<file path="config.mk">
export PLATFORM = asap7
export DESIGN_NAME = fifo_burst_reader
export DESIGN_NICKNAME = d
export VERILOG_FILES = /design/src/rtl/fifo_burst_reader_pkg.sv /design/src/rtl/fifo_burst_reader_skid.sv /design/src/rtl/fifo_burst_reader.sv
export SDC_FILE = /design/constraint.sdc
export NUM_CORES = 1
export LEC_CHECK = 0
export ABC_CLOCK_PERIOD_IN_PS = 440
export BUFFER_PORTS_ARGS = -buffer_cell BUFx2_ASAP7_75t_R
export CAP_MARGIN = 25
export CORE_MARGIN = 2
export CORE_UTILIZATION = 40
export CORNER = TC
export DETAILED_ROUTE_END_ITERATION = 8
export PLACE_DENSITY = 0.63
export RECOVER_POWER = 100
export SYNTH_ARGS = -nofsm -noshare
export SYNTH_HDL_FRONTEND = slang
export SYNTH_HIERARCHICAL = 1
export SYNTH_MINIMUM_KEEP_SIZE = 0
export SYNTH_SLANG_ARGS = --single-unit
export TNS_END_PERCENT = 100
</file>
<file path="constraint.sdc">
# times in ps, capacitances in fF
create_clock -name clock -period 440 [get_ports clock]
set_clock_uncertainty 15 [all_clocks]
set_input_delay 88 -clock clock [delete_from_list [all_inputs] [get_ports clock]]
set_output_delay 88 -clock clock [all_outputs]
set_load 10 [all_outputs]
</file>
<file path="src/rtl/fifo_burst_reader_pkg.sv">
// Shared types for the FIFO burst reader: FSM state encoding and the
// first/last tag carried with each buffered word.
package fifo_burst_reader_pkg;

    typedef enum logic [1:0] {
        IDLE,
        BURST,
        FLUSH
    } fifo_burst_reader_state_t;

    // Data width is a module parameter, so the payload travels beside this tag
    typedef struct packed {
        logic first;
        logic last;
    } fbr_tag_t;

endpackage

</file>
<file path="src/rtl/fifo_burst_reader_skid.sv">
// Two-entry registered valid/ready buffer. Entry 0 is the head and drives the
// outputs directly, so nothing downstream sees a combinational path from push.
module fifo_burst_reader_skid
    import fifo_burst_reader_pkg::*;
#(
    parameter int WIDTH = 8
) (
    input  logic             clk_i,
    input  logic             rst_i,
    input  logic             push_i,
    input  logic [WIDTH-1:0] push_data_i,
    input  logic             push_first_i,
    input  logic             push_last_i,
    output logic [1:0]       count_o,
    output logic             out_valid_o,
    input  logic             out_ready_i,
    output logic [WIDTH-1:0] out_data_o,
    output logic             out_first_o,
    output logic             out_last_o
);
    logic [WIDTH-1:0] data0_q, data0_d, data1_q, data1_d;
    fbr_tag_t         tag0_q, tag0_d, tag1_q, tag1_d;
    fbr_tag_t         push_tag;
    logic [1:0]       count_q, count_d;
    logic             push_ok, pop;

    assign push_tag = '{first: push_first_i, last: push_last_i};

    always_comb begin
        push_ok = push_i && (count_q != 2'd2);
        pop     = (count_q != 2'd0) && out_ready_i;
        data0_d = data0_q;
        data1_d = data1_q;
        tag0_d  = tag0_q;
        tag1_d  = tag1_q;
        count_d = count_q;
        case ({push_ok, pop})
            2'b01: begin
                data0_d = data1_q;
                tag0_d  = tag1_q;
                count_d = count_q - 2'd1;
            end
            2'b10: begin
                if (count_q == 2'd0) begin
                    data0_d = push_data_i;
                    tag0_d  = push_tag;
                end else begin
                    data1_d = push_data_i;
                    tag1_d  = push_tag;
                end
                count_d = count_q + 2'd1;
            end
            // Simultaneous push and pop only happens with one entry held
            2'b11: begin
                data0_d = push_data_i;
                tag0_d  = push_tag;
            end
            default: ;
        endcase
    end

    always_ff @(posedge clk_i or posedge rst_i) begin
        if (rst_i) begin
            data0_q <= '0;
            data1_q <= '0;
            tag0_q  <= '0;
            tag1_q  <= '0;
            count_q <= 2'd0;
        end else begin
            data0_q <= data0_d;
            data1_q <= data1_d;
            tag0_q  <= tag0_d;
            tag1_q  <= tag1_d;
            count_q <= count_d;
        end
    end

    assign count_o     = count_q;
    assign out_valid_o = (count_q != 2'd0);
    assign out_data_o  = data0_q;
    assign out_first_o = tag0_q.first;
    assign out_last_o  = tag0_q.last;

endmodule

</file>
<file path="src/rtl/fifo_burst_reader.sv">
// Read-side master for a show-ahead FIFO: drains full bursts, or partial
// content on flush request / idle timeout, onto a tagged valid/ready stream.
module fifo_burst_reader
    import fifo_burst_reader_pkg::*;
#(
    parameter int WIDTH          = 8,
    parameter int DEPTH          = 4,
    parameter int BURST_LENGTH   = 4,
    parameter int TIMEOUT_CYCLES = 16
) (
    input  logic                   clock,
    input  logic                   reset,
    output logic                   fifo_read_enable,
    input  logic [WIDTH-1:0]       fifo_read_data,
    input  logic                   fifo_empty,
    input  logic [$clog2(DEPTH):0] fifo_level,
    input  logic                   flush_request,
    output logic                   out_valid,
    input  logic                   out_ready,
    output logic [WIDTH-1:0]       out_data,
    output logic                   out_first,
    output logic                   out_last,
    output logic                   busy
);
    localparam int REM_W = $clog2(BURST_LENGTH + 1);
    localparam int TMR_W = (TIMEOUT_CYCLES > 0) ? $clog2(TIMEOUT_CYCLES + 1) : 1;
    localparam logic [REM_W-1:0] REM_FULL = REM_W'(BURST_LENGTH);
    localparam logic [TMR_W-1:0] TMR_SAT  = TMR_W'(TIMEOUT_CYCLES);
    localparam logic [TMR_W-1:0] TMR_FIRE = TMR_W'(TIMEOUT_CYCLES - 1);

    fifo_burst_reader_state_t state_q;
    logic [REM_W-1:0]         remaining_q, initial_q;
    logic [TMR_W-1:0]         timer_q;
    logic [1:0]               buf_count;
    logic [31:0]              level_ext;
    logic                     burst_ready, level_nonzero, timeout_hit;
    logic                     pop_first, pop_last;

    assign level_ext     = 32'(fifo_level);
    assign burst_ready   = level_ext >= 32'(BURST_LENGTH);
    assign level_nonzero = level_ext != 32'd0;
    assign timeout_hit   = (TIMEOUT_CYCLES != 0) && (timer_q == TMR_FIRE);

    // Depends only on registers and fifo_empty; out_ready never reaches it
    assign fifo_read_enable = (state_q != IDLE) && (remaining_q != '0)
                              && !fifo_empty && (buf_count != 2'd2);
    assign pop_first = (remaining_q == initial_q);
    assign pop_last  = (remaining_q == REM_W'(1));
    assign busy      = (state_q != IDLE) || (buf_count != 2'd0);

    always_ff @(posedge clock or posedge reset) begin
        if (reset) begin
            state_q     <= IDLE;
            remaining_q <= '0;
            initial_q   <= '0;
            timer_q     <= '0;
        end else begin
            case (state_q)
                IDLE: begin
                    if (burst_ready) begin
                        state_q     <= BURST;
                        remaining_q <= REM_FULL;
                        initial_q   <= REM_FULL;
                        timer_q     <= '0;
                    end else if (level_nonzero && (flush_request || timeout_hit)) begin
                        state_q     <= FLUSH;
                        remaining_q <= REM_W'(fifo_level);
                        initial_q   <= REM_W'(fifo_level);
                        timer_q     <= '0;
                    end else if ((TIMEOUT_CYCLES == 0) || !level_nonzero) begin
                        timer_q <= '0;
                    end else if (timer_q != TMR_SAT) begin
                        timer_q <= timer_q + TMR_W'(1);
                    end
                end
                default: begin
                    timer_q <= '0;
                    if (fifo_read_enable) begin
                        remaining_q <= remaining_q - REM_W'(1);
                        if (pop_last) begin
                            state_q <= IDLE;
                        end
                    end
                end
            endcase
        end
    end

    fifo_burst_reader_skid #(
        .WIDTH(WIDTH)
    ) u_skid (
        .clk_i        (clock),
        .rst_i        (reset),
        .push_i       (fifo_read_enable),
        .push_data_i  (fifo_read_data),
        .push_first_i (pop_first),
        .push_last_i  (pop_last),
        .count_o      (buf_count),
        .out_valid_o  (out_valid),
        .out_ready_i  (out_ready),
        .out_data_o   (out_data),
        .out_first_o  (out_first),
        .out_last_o   (out_last)
    );

endmodule

</file>
<file path="asap7_excerpts/config.mk">
# From asap7/config.mk (excerpt)
# A value set with ?= is a default, which the design's own settings replace.
export DONT_USE_CELLS          = *x1p*_ASAP7* *xp*_ASAP7*
export DONT_USE_CELLS          += SDF* ICG*
export IO_PLACER_H             ?= M4
export IO_PLACER_V             ?= M5
export MIN_ROUTING_LAYER       ?= M2
export MIN_CLK_ROUTING_LAYER   ?= M4
export MAX_ROUTING_LAYER       ?= M7
</file>
<file path="asap7_excerpts/tech.lef">
# From asap7/lef/asap7_tech_1x_201209.lef (excerpt)
LAYER M2
  TYPE ROUTING ;
  DIRECTION HORIZONTAL ;
  WIDTH 0.018 ;
  PITCH 0.045 0.036 ;
END M2
LAYER M3
  TYPE ROUTING ;
  DIRECTION VERTICAL ;
  PITCH 0.036 ;
  WIDTH 0.018 ;
END M3
LAYER M4
  TYPE ROUTING ;
  DIRECTION HORIZONTAL ;
  PITCH 0.048 ;
  WIDTH 0.024 ;
END M4
LAYER M5
  TYPE ROUTING ;
  DIRECTION VERTICAL ;
  PITCH 0.048 ;
  WIDTH 0.024 ;
END M5
LAYER M6
  TYPE ROUTING ;
  DIRECTION HORIZONTAL ;
  PITCH 0.064 ;
  WIDTH 0.032 ;
END M6
LAYER M7
  TYPE ROUTING ;
  DIRECTION VERTICAL ;
  PITCH 0.064 ;
  WIDTH 0.032 ;
  TYPE ROUTING ;
  DIRECTION VERTICAL ;
END M7
# From asap7/lef/asap7sc7p5t_28_R_1x_220121a.lef (excerpt)
SITE asap7sc7p5t
  CLASS CORE ;
  SIZE 0.054 BY 0.270 ;
END asap7sc7p5t
</file>
<file path="asap7_excerpts/setRC.tcl">
# From asap7/setRC.tcl (excerpt)
# kohm/um and fF/um, for estimates until the routed wires are extracted.
set_layer_rc -layer M2 -resistance 4.62311E-02 -capacitance 1.84542E-01
set_layer_rc -layer M3 -resistance 3.63251E-02 -capacitance 1.53955E-01
set_layer_rc -layer M4 -resistance 2.03083E-02 -capacitance 1.89434E-01
set_layer_rc -layer M5 -resistance 1.93005E-02 -capacitance 1.71593E-01
set_layer_rc -layer M6 -resistance 1.18619E-02 -capacitance 1.76146E-01
set_layer_rc -layer M7 -resistance 1.25311E-02 -capacitance 1.47030E-01
set_wire_rc -signal -resistance 3.23151E-02 -capacitance 1.73323E-01
set_wire_rc -clock -resistance 5.13971E-02 -capacitance 1.44549E-01
</file>
<file path="asap7_excerpts/cells.lib">
/* Excerpt of the cell library that the flow read, with its values unchanged. Cells: for some kinds
   of gate, the type with the most instances after synthesis of run 1. Some cells of the worst setup
   path after layout of run 1 are included. Delay tables are given for some arcs of that path. Of an
   arc's conditions, only those that set its delay on the path are kept. Units and nominal
   conditions, the same in each file, are given once. Everything else is left out. */
/* asap7/lib/NLDM/asap7sc7p5t_AO_RVT_TT_nldm_211120.lib.gz */
library (asap7sc7p5t_AO_RVT_TT_nldm_211120) {
  delay_model : table_lookup;
  capacitive_load_unit (1,ff);
  leakage_power_unit : "1pW";
  time_unit : "1ps";
  voltage_unit : "1V";
  nom_temperature : 25;
  nom_voltage : 0.7;
  operating_conditions (PVT_0P7V_25C) {
    process : 1;
    temperature : 25;
    voltage : 0.7;
  }
  lu_table_template (delay_template_7x7_x1) {
    variable_1 : input_net_transition;
    variable_2 : total_output_net_capacitance;
  }
  cell (AOI211x1_ASAP7_75t_R) {
    area : 0.17496;
    pin (Y) {
      direction : output;
      function : "(!A1 * !B * !C) + (!A2 * !B * !C)";
      timing () {
        related_pin : "C";
        timing_sense : negative_unate;
        timing_type : combinational;
        when : "(!A1 * A2 * !B)";
        cell_rise (delay_template_7x7_x1) {
          index_1 ("5, 10, 20, 40, 80, 160, 320");
          index_2 ("0.72, 1.44, 2.88, 5.76, 11.52, 23.04, 46.08");
          values ( \
            "12.1539, 16.4397, 24.8735, 41.5885, 74.89, 141.411, 274.395", \
            "13.4373, 17.7843, 26.2581, 42.9843, 76.292, 142.801, 275.801", \
            "16.3941, 20.7176, 29.0592, 45.8509, 79.2065, 145.745, 278.644", \
            "20.5905, 26.1883, 35.379, 52.1181, 85.2493, 151.682, 284.537", \
            "26.3562, 33.3653, 45.5311, 64.6842, 97.8609, 164.115, 296.706", \
            "33.6844, 43.0534, 58.83, 83.6866, 122.851, 188.276, 321.733", \
            "43.1172, 55.4571, 75.9974, 108.692, 159.638, 238.019, 371.806" \
          );
        }
      }
    }
    pin (A1) {
      direction : input;
      capacitance : 0.821352;
    }
    pin (A2) {
      direction : input;
      capacitance : 0.905058;
    }
    pin (B) {
      direction : input;
      capacitance : 0.880672;
    }
    pin (C) {
      direction : input;
      capacitance : 0.96419;
    }
  }
}
/* asap7/lib/NLDM/asap7sc7p5t_INVBUF_RVT_TT_nldm_220122.lib.gz */
library (asap7sc7p5t_INVBUF_RVT_TT_nldm_211120) {
  lu_table_template (delay_template_7x7_x1) {
    variable_1 : input_net_transition;
    variable_2 : total_output_net_capacitance;
  }
  cell (BUFx3_ASAP7_75t_R) {
    area : 0.08748;
    pin (Y) {
      direction : output;
      function : "A";
      timing () {
        related_pin : "A";
        timing_sense : positive_unate;
        timing_type : combinational;
        cell_rise (delay_template_7x7_x1) {
          index_1 ("5, 10, 20, 40, 80, 160, 320");
          index_2 ("1.44, 2.88, 5.76, 11.52, 23.04, 46.08, 92.16");
          values ( \
            "15.3359, 17.743, 21.9643, 29.8402, 45.2127, 75.7325, 136.685", \
            "17.108, 19.5031, 23.7218, 31.6066, 46.9681, 77.5072, 138.462", \
            "20.3993, 22.7706, 26.961, 34.7612, 50.1283, 80.6707, 141.619", \
            "25.6271, 28.069, 32.3295, 40.228, 55.5787, 85.9752, 146.954", \
            "32.6833, 35.2581, 39.5581, 47.4627, 62.842, 93.3083, 154.336", \
            "41.9449, 44.8229, 49.3642, 57.2867, 72.6131, 103.187, 164.469", \
            "53.6869, 56.99, 62.0785, 70.2437, 85.4655, 115.86, 176.886" \
          );
        }
      }
    }
    pin (A) {
      direction : input;
      capacitance : 0.62959;
    }
  }
  cell (INVx1_ASAP7_75t_R) {
    area : 0.04374;
    leakage_power () {
      value : 51.1588;
    }
    pin (Y) {
      direction : output;
      function : "!A";
    }
    pin (A) {
      direction : input;
      capacitance : 0.619928;
    }
  }
}
/* asap7/lib/NLDM/asap7sc7p5t_SEQ_RVT_TT_nldm_220123.lib */
library (asap7sc7p5t_SEQ_RVT_TT_nldm_220123) {
  lu_table_template (delay_template_7x7) {
    variable_1 : input_net_transition;
    variable_2 : total_output_net_capacitance;
  }
  cell (DFFASRHQNx1_ASAP7_75t_R) {
    area : 0.37908;
    leakage_power () {
      value : 288.555;
    }
    pin (QN) {
      direction : output;
      function : "IQN";
      timing () {
        related_pin : "CLK";
        timing_sense : non_unate;
        timing_type : rising_edge;
        cell_fall (delay_template_7x7) {
          index_1 ("5, 10, 20, 40, 80, 160, 320");
          index_2 ("0.72, 1.44, 2.88, 5.76, 11.52, 23.04, 46.08");
          values ( \
            "52.3163, 58.133, 67.2161, 80.6453, 102.26, 141.037, 216.121", \
            "54.0278, 59.8579, 68.9454, 82.3745, 103.994, 142.767, 217.848", \
            "57.3852, 63.2169, 72.3062, 85.7377, 107.359, 146.133, 221.215", \
            "63.0432, 68.8819, 77.9739, 91.4094, 113.046, 151.79, 226.828", \
            "71.2421, 77.1001, 86.1947, 99.6339, 121.274, 160.028, 235.072", \
            "82.509, 88.3227, 97.4044, 110.844, 132.466, 171.227, 246.26", \
            "97.6352, 103.419, 112.47, 125.896, 147.549, 186.348, 261.403" \
          );
        }
      }
    }
    pin (CLK) {
      direction : input;
      capacitance : 0.462899;
    }
    pin (D) {
      direction : input;
      capacitance : 0.561679;
    }
    pin (RESETN) {
      direction : input;
      capacitance : 0.73979;
    }
    pin (SETN) {
      direction : input;
      capacitance : 1.07945;
    }
    ff (IQN,IQNN) {
      clear : "!SETN";
      clocked_on : "CLK";
      next_state : "!D";
      preset : "!RESETN";
    }
  }
}
/* asap7/lib/NLDM/asap7sc7p5t_SIMPLE_RVT_TT_nldm_211120.lib.gz */
library (asap7sc7p5t_SIMPLE_RVT_TT_nldm_211120) {
  cell (NAND2x1_ASAP7_75t_R) {
    area : 0.08748;
    leakage_power () {
      value : 91.2355;
    }
    pin (Y) {
      direction : output;
      function : "(!A) + (!B)";
    }
    pin (A) {
      direction : input;
      capacitance : 0.990183;
    }
    pin (B) {
      direction : input;
      capacitance : 0.990331;
    }
  }
}
</file>
* Use of the excerpt's cells after synthesis of run 1
Instances and area:
- DFFASRHQNx1 | number 35, area 13.268 um^2
- INVx1 | number 34, area 1.487 um^2
- NAND2x1 | number 16, area 1.400 um^2
- AOI211x1 | number 3, area 0.525 um^2
- BUFx3 | number 2, area 0.175 um^2
- other types (28) | number 116, area 12.203 um^2
- total | number 206, area 29.058 um^2

* Worst setup path after layout of run 1, arc by arc
With extracted wires. A load is pins plus wire; the timer also models wire resistance, so a delay can differ from the table's value at that load.
Start of the path: kind flip-flop to output port, clock arrival at the launching flip-flop 52.7 ps
Arcs:
- DFFASRHQNx1 | timing arc CLK->QN, edges rise->fall, input wire delay 0.0 ps, input slew 34.9 ps, output load 5.96 fF, cell delay 90.5 ps, output arrival 143.2 ps
- INVx2 | timing arc A->Y, edges fall->rise, input wire delay 0.2 ps, input slew 59.2 ps, output load 1.25 fF, cell delay 16.5 ps, output arrival 159.9 ps
- INVx1 | timing arc A->Y, edges rise->fall, input wire delay 0.1 ps, input slew 18.6 ps, output load 1.62 fF, cell delay 13.5 ps, output arrival 173.5 ps
- AO21x1 | timing arc A2->Y, edges fall->fall, input wire delay 0.1 ps, input slew 15.4 ps, output load 2.11 fF, cell delay 27.3 ps, output arrival 200.9 ps
- AOI211x1 | timing arc C->Y, edges fall->rise, input wire delay 0.1 ps, input slew 19.5 ps, output load 1.36 fF, cell delay 20.0 ps, output arrival 221.1 ps
- BUFx3 | timing arc A->Y, edges rise->rise, input wire delay 0.1 ps, input slew 30.5 ps, output load 10.05 fF, cell delay 34.8 ps, output arrival 255.9 ps
- BUFx2 | timing arc A->Y, edges rise->rise, input wire delay 1.0 ps, input slew 35.9 ps, output load 10.28 fF, cell delay 44.2 ps, output arrival 301.1 ps
At the end point: data arrival time 302.5 ps, data required time 337.0 ps, path slack 34.5 ps

==> results of run 1 <==
[worst max-delay path by stage]
stage	slack, ps	cells after the start	start	to
finish	34	6	u_skid/count_o[0]$_DFFE_PP0P_	fifo_read_enable
global route	16	6	u_skid/count_o[0]$_DFFE_PP0P_	fifo_read_enable
CTS	31	6	u_skid/count_o[0]$_DFFE_PP0P_	fifo_read_enable
detailed placement	81	8	u_skid/count_o[0]$_DFFE_PP0P_	u_skid/data1_q[3]$_DFFE_PP0P_
global placement	87	8	u_skid/count_o[0]$_DFFE_PP0P_	u_skid/data1_q[0]$_DFFE_PP0P_
floorplan	20	10	u_skid/count_o[0]$_DFFE_PP0P_	u_skid/data1_q[0]$_DFFE_PP0P_
[power by group through the flow]
stage / combinational [mW] / clock, mW / sequential (mW)
final: 0.324 / 0.0578 / 0.188
after detailed placement: 0.330 / 0 / 0.191
after floorplan: 0.291 / 0 / 0.188
after global placement: 0.329 / 0 / 0.191
after CTS: 0.331 / 0.0588 / 0.188
after global routing: 0.340 / 0.0622 / 0.191
[final cells by class]
type                    count  area share [%]
multi-input cells         125           38.47
flip-flops and latches     35           38.43
repair buffers             32           6.799
well taps                  60           5.068
inverters                  36           4.645
tie cells                  35           4.434
clock buffers               6           1.647
clock inverters             2          0.5068
[per-layer routing]
metal / up-vias / track usage (%) / share of wire [%]
M6: 0 / 0 / 0
M1: 776 / - / -
M2: 1060 / 9.677 / 41
M4: 21 / 1.554 / 7.1
M5: 0 / 1.698 / 4.2
M7: - / 0 / 0
M3: 87 / 8.009 / 47
[stage by stage]
| step | hold slack [ps] | instances |
|---|---|---|
| final | 34.99 | 331 |
| after global placement | 49.53 | 323 |
| after CTS | 33.96 | 331 |
| after global routing | 30.66 | 331 |
| after detailed placement | 49.49 | 323 |
| after floorplan | 46.07 | 239 |
[flip-flops by register name, indices dropped and copies added, names as in the netlist]
name / count
u_skid/count_o: 2
remaining_q: 3
u_skid/out_last_o: 1
u_skid/data1_q: 8
state_q: 2
u_skid/out_data_o: 8
initial_q: 3
u_skid/tag1_q: 2
timer_q: 5
u_skid/out_first_o: 1
[cells by family (layout without fill, tap and decap cells)]
family,Yosys count,count (layout),synth area share [%]
AO/OA/AOI/OAI,68,68,27.09
XOR/XNOR,4,4,2.208
buffers and inverters,44,76,8.028
flip-flops,35,35,45.66
other,2,35,0.3011
AND/OR/NAND/NOR,53,53,16.71
[cell usage in the layout (no fill, tap or decap), drive strengths merged, types with 2 or more instances in the layout]
| cell | Yosys | layout |
|---|---|---|
| BUF | 8 | 38 |
| INV | 36 | 38 |
| DFFASRHQN | 35 | 35 |
| TIEHI | 2 | 35 |
| AO21 | 18 | 18 |
| NAND2 | 17 | 17 |
| AOI21 | 12 | 12 |
| OA211 | 12 | 12 |
| NOR2 | 11 | 11 |
| OA21 | 10 | 10 |
| AND2 | 9 | 9 |
| AND3 | 9 | 9 |
| OAI21 | 5 | 5 |
| AOI211 | 3 | 3 |
| OR3 | 3 | 3 |
| AO32 | 3 | 3 |
| XNOR2 | 3 | 3 |
| AND4 | 2 | 2 |
[worst register-to-register path, delay by kind of cell (launching register included)]
family,cells,stage delay [ps]
simple gates,2,52
flops,1,91
buf+inv,4,116
compound gates,4,91
==> metrics.txt, run 1 <==
Post-synth top cells=DFFASRHQNx1 (35), INVx1 (34), NAND2x1 (16); Total Power=569.7 µW; largest net degree at the start of global routing=23; Avg Inst Size Synth=0.1411 µm²; fin crit share=around 90%; cell internal pwr=308.9 µW; setup repair bufs after CTS=0; Reg2Reg Depth=10; # diodes=0; DRC=0; Hold Crit Start=fifo_read_data[2]; Gate power share=56.9%; Final Wtd Congestion=0.5530; Seq cells post-synth=35; WL per Instance=1.568 µm; wire length on M4=~37 µm; synthesized netlist cell count=between 200 and 250; Setup crit end kind=output pin; Detail Route Antenna Nets=0; maximum vdd drop=2.848 mV; Sequential Power Share=32.9%; Pre-Repair DR Iteration Count=2; post-synth cell types=33; worst path bufs/invs=4; CTS Hold Bufs=0; r2r setup slk=73 ps; final wirelength=519 µm; dpl cell area=33.91 µm²; wire length on M2=212 µm; hpwl dp=about 390 µm; Design Area, Final=about 35 µm²; Rel. slew slack=between 30% and 40%; M3 WL=between 200 and 250 µm; Slew @ Worst Pin=192.8 ps; htree depth=2; CP top delay family=buffers and inverters; GRT Util Overall=4.270%; hold-critical path depth=2; final max-slew violation count=0; Initial Utilization=42.59%; chip width=12.52 µm; number of global-route vias before repair=1796; Leak=21.35 nW; setup_tns=0 ps; first-pass GRT wire length=868 µm; Worst EP required=between 300 and 400 ps; vias per cell=just under 6; sw power=260.8 µW; CP max stage delay=a little over 90 ps; Post-CTS Resized=0; Worst Hold Path EP=u_skid/data1_q[2]$_DFFE_PP0P_; Final Core Density=a little over 50%; Post-Syn Area=29.06 µm²; root buffer cell=BUFx2; total core area=68.23 µm²; most frequent cell after synthesis=DFFASRHQNx1; Reg area=between 10 and 15 µm²; Worst-path clk slew=around 38 ps; Switching Fraction=a little under half; final hold vios=0; Fillers=411; Buffers on Ports=28; register area share after synthesis=45.66%; post-synth top area share=45.66%; Area Growth Syn to Fin=18.82%; initial drt markers=66; clock power share=10.2%; Die Y=around 13 µm; Synth async-reset ratio=100.0%; cell accounting for the most synthesized area=DFFASRHQNx1; crit path max-delay cell type=DFFASRHQNx1; Top FF cell, synth=DFFASRHQNx1; Worst Hold Class=in -> reg; pre-CTS setup slack=80.72 ps; NumNets Final=~290; layout cell share with drive strength beyond 1=34.32%; MaxCap Viol Count=0; Synthesis Warnings=33; CP arrival=303 ps; CTS max path bufs=2; unrepaired setup endpoints after global routing=false; worst r2r src=u_skid/count_o[0]$_DFFE_PP0P_; multi-input logic area=13.28 µm²; row count=30; CP Max Fanout=15; r2r endpoint=u_skid/out_first_o$_DFFE_PP0P_; outcome=complete, no violations; critical-path cell list=INVx2 -> INVx1 -> AO21x1 -> AOI211x1 -> BUFx3 -> BUFx2; TritonCTS clock tree=done; Final setup viols=0; Fmax=between 2000 and 2500 MHz; post-route minimum period=405.5 ps; via count=approximately 2000; slack of the critical path=34.48 ps; Die ar.=approximately 160 µm²; crit path kind=reg -> out; IO Pins=29; CTS Sinks=35; worst skew pair latency=about 53 ps; grt ovf=0; synth top area cells=DFFASRHQNx1 (46%), INVx1 (5.1%), AOI21x1 (4.8%), NAND2x1 (4.8%), OA211x2 (4.8%); Power Dens Cells=16500 nW/µm²; Setup crit start kind=register; CTS buffer count=5
Note: power is estimated with default switching activity, not from simulation.
==> run 2, diff against run 1 <==
--- a/config.mk
+++ b/config.mk
@@ -7,4 +7,3 @@
 export LEC_CHECK = 0
-export ABC_CLOCK_PERIOD_IN_PS = 440
-export BUFFER_PORTS_ARGS = -buffer_cell BUFx2_ASAP7_75t_R
+export ABC_CLOCK_PERIOD_IN_PS = 330
 export CAP_MARGIN = 25
@@ -14,3 +13,4 @@
 export DETAILED_ROUTE_END_ITERATION = 8
-export PLACE_DENSITY = 0.63
+export DONT_BUFFER_PORTS = 1
+export PLACE_DENSITY = 0.62
 export RECOVER_POWER = 100
==> constraint.sdc (replaced) <==
# times in ps, capacitances in fF
create_clock -name clock -period 330 [get_ports clock]
set_clock_uncertainty 15 [all_clocks]
set_input_delay 66 -clock clock [delete_from_list [all_inputs] [get_ports clock]]
set_output_delay 66 -clock clock [all_outputs]
set_load 1 [all_outputs]
==> metrics.txt, run 2 (same netlist as run 1, synthesis figures left out) <==
outcome=complete, no violations; fin crit share=95.67%; chip width=12.52 µm (unchanged); Total Power=642.0 µW (+13%); grt ovf=0 (unchanged); GRT Util Overall=4.225% (-0.045 points); Final Wtd Congestion=0.5471 (-1.1%); crit path kind=reg -> out; root buffer cell=BUFx2; worst skew pair latency=53 ps (about the same); CP max stage delay=70 ps (-20 ps); Pre-Repair DR Iteration Count=2 (unchanged); post-route minimum period=315.7 ps; Fmax=3167 MHz; Worst EP required=249 ps (-88 ps); Buffers on Ports=0 (-100%); CTS max path bufs=2 (unchanged); Worst-path clk slew=35 ps (-3 ps); Final setup viols=0 (unchanged); commonest non-fill, non-tap cells in the layout=DFFASRHQNx1 (35), TIEHIx1 (35), INVx1 (33); NumNets Final=271 (-5.2%); Setup crit start kind=register; total core area=68.23 µm² (unchanged); via count=1873 (-3.7%); number of global-route vias before repair=1737 (-3.3%); dpl cell area=32.13 µm² (-5.2%); initial drt markers=55 (-17%); Area Growth Syn to Fin=15.05%; Leak=20.38 nW (-4.5%); Power Dens Cells=19200 nW/µm² (+16%); Rel. slew slack=40.35% (+0.59 points); top sig layer=M5; Die Y=12.52 µm (unchanged); htree depth=2 (unchanged); CTS Sinks=35 (unchanged); row count=30 (unchanged); DRC=0 (unchanged); Slew @ Worst Pin=190.9 ps (-1.890 ps); Detail Route Antenna Nets=0 (unchanged); WL per Instance=1.661 µm (+6.0%); CP Max Fanout=14 (-1); final hold vios=0 (unchanged); IO Pins=29 (unchanged); critical-path cell list=INVx2 -> INVx3 -> AO21x1 -> AOI211x1 -> BUFx3; unrepaired setup endpoints after global routing=false; CP arrival=235 ps (-68 ps); MaxCap Viol Count=0 (unchanged); wire length on M2=222 µm (+4.7%); final wirelength=525 µm (+1.2%); layout cell share with drive strength beyond 1=30.86% (-3.5 points); worst path bufs/invs=3 (-1); CTS Hold Bufs=11 (+11); hpwl dp=385.3 µm (-1.5%); Final Instance Count excl. Fillers=316 (-4.5%); first-pass GRT wire length=851 µm (-2.0%); Worst Hold Class=in -> reg; CTS buffer count=5 (unchanged); M3 WL=232 µm (-5.7%); # diodes=0 (unchanged); maximum vdd drop=3.342 mV (+17%); TritonCTS clock tree=done; crit path max-delay cell type=DFFASRHQNx1; Fillers=377 (-8.3%); Initial Utilization=42.59% (unchanged); Die ar.=156.8 µm² (unchanged); Setup crit end kind=output pin; CP top delay family=flip-flops; Final Core Density=49.00% (-1.6 points); largest net degree at the start of global routing=23 (unchanged); vias per cell=5.927 (+0.92%); Post-Place Cells=297 (-8.0%); wire length on M4=40 µm (+8.1%); Post-CTS Resized=0 (unchanged); setup repair bufs after CTS=0 (unchanged); Design Area, Final=33.43 µm² (-3.2%); Hold WS=4.409 ps (-30.58 ps); final max-slew violation count=0 (unchanged)
[run 2: cell types whose count changed in the layout (fill, tap and decap cells not counted), sizes merged]
cell / delta
INV: +1
BUF: -16
[run 2: final timing paths]
check,start,endpoint,slack (ps),cells past startpoint
hold / removal,fifo_level[0],remaining_q[0]$_DFFE_PP0P_,4,2
setup reg to reg,u_skid/count_o[0]$_DFFE_PP0P_,u_skid/data1_q[6]$_DFFE_PP0P_,25,9
setup / recovery,u_skid/count_o[0]$_DFFE_PP0P_,fifo_read_enable,14,5
min in group asynchronous,reset,timer_q[2]$_DFFE_PP0P_,17,2
hold reg to reg,remaining_q[2]$_DFFE_PP0P_,remaining_q[2]$_DFFE_PP0P_,47,1
max in group asynchronous,reset,u_skid/count_o[0]$_DFFE_PP0P_,242,1
[run 2: report_power, final]
| group | internal, mW | switching (mW) |
|---|---|---|
| registers | 0.198 | 0.0479 |
| clock network | 0.0194 | 0.0456 |
| logic | 0.168 | 0.162 |
[run 2: per-stage QoR]
step | worst slack, ps | setup TNS [ps]
3_5_place_dp | 34.11 | 0
3_3_place_gp | 36.29 | 0
4_1_cts | 11.35 | 0
6_report | 14.29 | 0
2_1_floorplan | -11.93 | -120.3
5_1_grt | 0.01385 | 0
[run 2: area by class of cell]
type,count,area (µm²),area share (%)
multi-input combinational,125,13.28,39.73
sequential,35,13.27,39.69
tap,60,1.750,5.233
inverter,36,1.633,4.884
tie,35,1.531,4.579
timing repair buffer,17,1.371,4.099
clock buffer,5,0.3645,1.090
clock inverter,3,0.2333,0.6978
[run 2: routing by layer]
metal | vias to the layer above | global-route usage, %
M5 | 0 | 1.884
M1 | 746 | -
M4 | 18 | 1.424
M3 | 88 | 7.497
M2 | 1021 | 10.00
M6 | 0 | 0
M7 | - | 0
==> run 3, diff against run 2 <==
Settings changed: GPL_TIMING_DRIVEN from default to 0, REMOVE_ABC_BUFFERS from default to 1.
==> metrics.txt, run 3 (same netlist as run 1, synthesis figures left out) <==
Worst Hold Class=in -> async; Setup crit end kind=register; Post-Place Cells=291 (-2.0%); multi-input logic area=14.03 µm² (+5.6%); Pre-Repair DR Iteration Count=2 (unchanged); clock power share=10.9% (+0.8 points); root buffer cell=BUFx2; TritonCTS clock tree=done; Initial Utilization=42.59% (unchanged); unrepaired setup endpoints after global routing=true; Switching Fraction=39.39% (-0.46 points); cell internal pwr=421.1 µW (+9.1%); Final setup viols=5 (+5); total core area=68.23 µm² (unchanged); violated checks=negative setup slack; Rel. slew slack=40.32% (about the same); grt ovf=0 (unchanged); outcome=complete, but fails checks; Sequential Power Share=35.1% (-3.2 points); r2r setup slk=-0.9 ps (-26 ps); htree depth=2 (unchanged); row count=30 (unchanged); dpl cell area=31.52 µm² (-1.9%); worst skew pair latency=51 ps (about the same); Worst-path clk slew=33 ps (-2 ps); final hold vios=0 (unchanged); CP Max Fanout=8 (-6); worst r2r src=u_skid/count_o[0]$_DFFE_PP0P_; first-pass GRT wire length=939 µm (+10%); CTS Sinks=35 (unchanged); Setup crit start kind=register; # diodes=0 (unchanged); Fmax=3022 MHz (-4.6%); Final Instance Count excl. Fillers=329 (+4.1%); Buffers on Ports=0 (unchanged); setup_tns=-2.486 ps (-2.486 ps); Die ar.=156.8 µm² (unchanged); number of global-route vias before repair=1895 (+9.1%); CTS buffer count=5 (unchanged); layout cell share with drive strength beyond 1=34.94% (+4.1 points); initial drt markers=83 (+51%); vias per cell=6.283 (+6.0%); largest net degree at the start of global routing=23 (unchanged); fin crit share=100.3% (+4.6 points); crit path kind=reg -> reg; Power Dens Cells=19930 nW/µm² (+3.8%); NumNets Final=284 (+4.8%); CP arrival=353 ps (+119 ps); Hold WS=3.511 ps (-0.8976 ps); Reg area=13.27 µm² (unchanged); Detail Route Antenna Nets=0 (unchanged); WL per Instance=1.857 µm (+12%); Area Growth Syn to Fin=19.97%; CTS max path bufs=2 (unchanged); Design Area, Final=34.86 µm² (+4.3%); IO Pins=29 (unchanged); r2r endpoint=u_skid/data1_q[6]$_DFFE_PP0P_; commonest non-fill, non-tap cells in the layout=DFFASRHQNx1 (35), TIEHIx1 (35), INVx1 (32); Gate power share=54.0% (+2.5 points); Worst EP required=353 ps (+103 ps); Die Y=12.52 µm (unchanged); Slew @ Worst Pin=191.0 ps (+0.09241 ps); via count=2067 (+10%); post-route minimum period=330.9 ps (+15.15 ps); Final Wtd Congestion=0.5411 (-1.1%); GRT Util Overall=4.791% (+0.57 points); Reg2Reg Depth=8 (-1); DRC=0 (unchanged); sw power=273.7 µW (+7.0%); hpwl dp=381.8 µm (-0.91%); Fillers=387 (+2.7%); MaxCap Viol Count=0 (unchanged); maximum vdd drop=3.743 mV (+12%); Leak=22.04 nW (+8.1%); final max-slew violation count=0 (unchanged); chip width=12.52 µm (unchanged); final wirelength=611 µm (+16%); slack of the critical path=-0.8653 ps (-15.15 ps)
[run 3: cell types whose count changed in the layout (fill, tap and decap cells not counted), moves of 2 or more]
| cell | before | now |
|---|---|---|
| AO21x1 | 8 | 6 |
| AO21x2 | 10 | 14 |
| BUFx2 | 17 | 19 |
| BUFx3 | 4 | 12 |
| INVx3 | 3 | 1 |
| OR3x2 | 0 | 2 |
[run 3: worst max path at each step]
| stage | startpoint | endpoint | slack (ps) | cells past startpoint |
|---|---|---|---|---|
| 5_1_grt | u_skid/count_o[0]$_DFFE_PP0P_ | u_skid/data1_q[6]$_DFFE_PP0P_ | -12 | 8 |
| 2_1_floorplan | u_skid/count_o[0]$_DFFE_PP0P_ | u_skid/data1_q[0]$_DFFE_PP0P_ | -87 | 8 |
| 3_3_place_gp | u_skid/count_o[0]$_DFFE_PP0P_ | u_skid/tag1_q[0]$_DFFE_PP0P_ | -147 | 8 |
| 4_1_cts | u_skid/count_o[0]$_DFFE_PP0P_ | u_skid/data1_q[6]$_DFFE_PP0P_ | -10 | 8 |
| 6_report | u_skid/count_o[0]$_DFFE_PP0P_ | u_skid/data1_q[6]$_DFFE_PP0P_ | -0.9 | 8 |
| 3_5_place_dp | u_skid/count_o[0]$_DFFE_PP0P_ | u_skid/data1_q[6]$_DFFE_PP0P_ | -148 | 8 |
[run 3: area by class of cell]
| type | instances | area share (%) |
|---|---|---|
| multi-input cells | 131 | 40.23 |
| tie cells | 35 | 4.391 |
| inverters | 36 | 4.726 |
| well taps | 60 | 5.019 |
| clock buffers | 8 | 2.049 |
| repair buffers | 24 | 5.521 |
| flip-flops and latches | 35 | 38.06 |
[run 3: power groups by stage]
stage | clock [mW] | combinational, mW | sequential [mW]
6_report | 0.0759 | 0.375 | 0.244
5_1_grt | 0.0798 | 0.394 | 0.248
3_3_place_gp | 0 | 0.309 | 0.260
3_5_place_dp | 0 | 0.310 | 0.260
2_1_floorplan | 0 | 0.280 | 0.254
4_1_cts | 0.0765 | 0.365 | 0.245
[run 3: critical path: stages (launching register included)]
cell         delay (ps)
DFFASRHQNx1          73
INVx3                15
INVx2                 9
AO21x2               26
AOI211x1             50
INVx2                28
OR3x4                60
NAND2x1              15
OA21x2               24
[run 3: routing by layer]
layer	vias to the layer above	GRT usage (%)	wire, µm
M7	-	0	0
M6	0	0	0
M2	1165	9.856	225
M4	20	2.330	60
M5	0	1.300	19
M3	97	9.824	305
M1	785	-	-
[run 3: repair_timing]
action / CTS / global route
resized for setup: 7 / 2
pin swaps: 10 / 6
cloned: 5 / 1
setup buffers: 11 / 3
setup endpoints to repair: 23 / 20
hold buffers: 8 / 2
endpoints found under the hold margin: 8 / 2
[run 3: per-stage QoR]
step / util [%] / power, mW / setup slack, ps
finish: 51.09 / 0.6949 / -0.8653
global route: 51.09 / 0.7218 / -11.88
CTS: 50.49 / 0.6863 / -10.03
detailed placement: 46.20 / 0.5701 / -147.8
global placement: 46.20 / 0.5689 / -147.0
floorplan: - / 0.5337 / -87.36
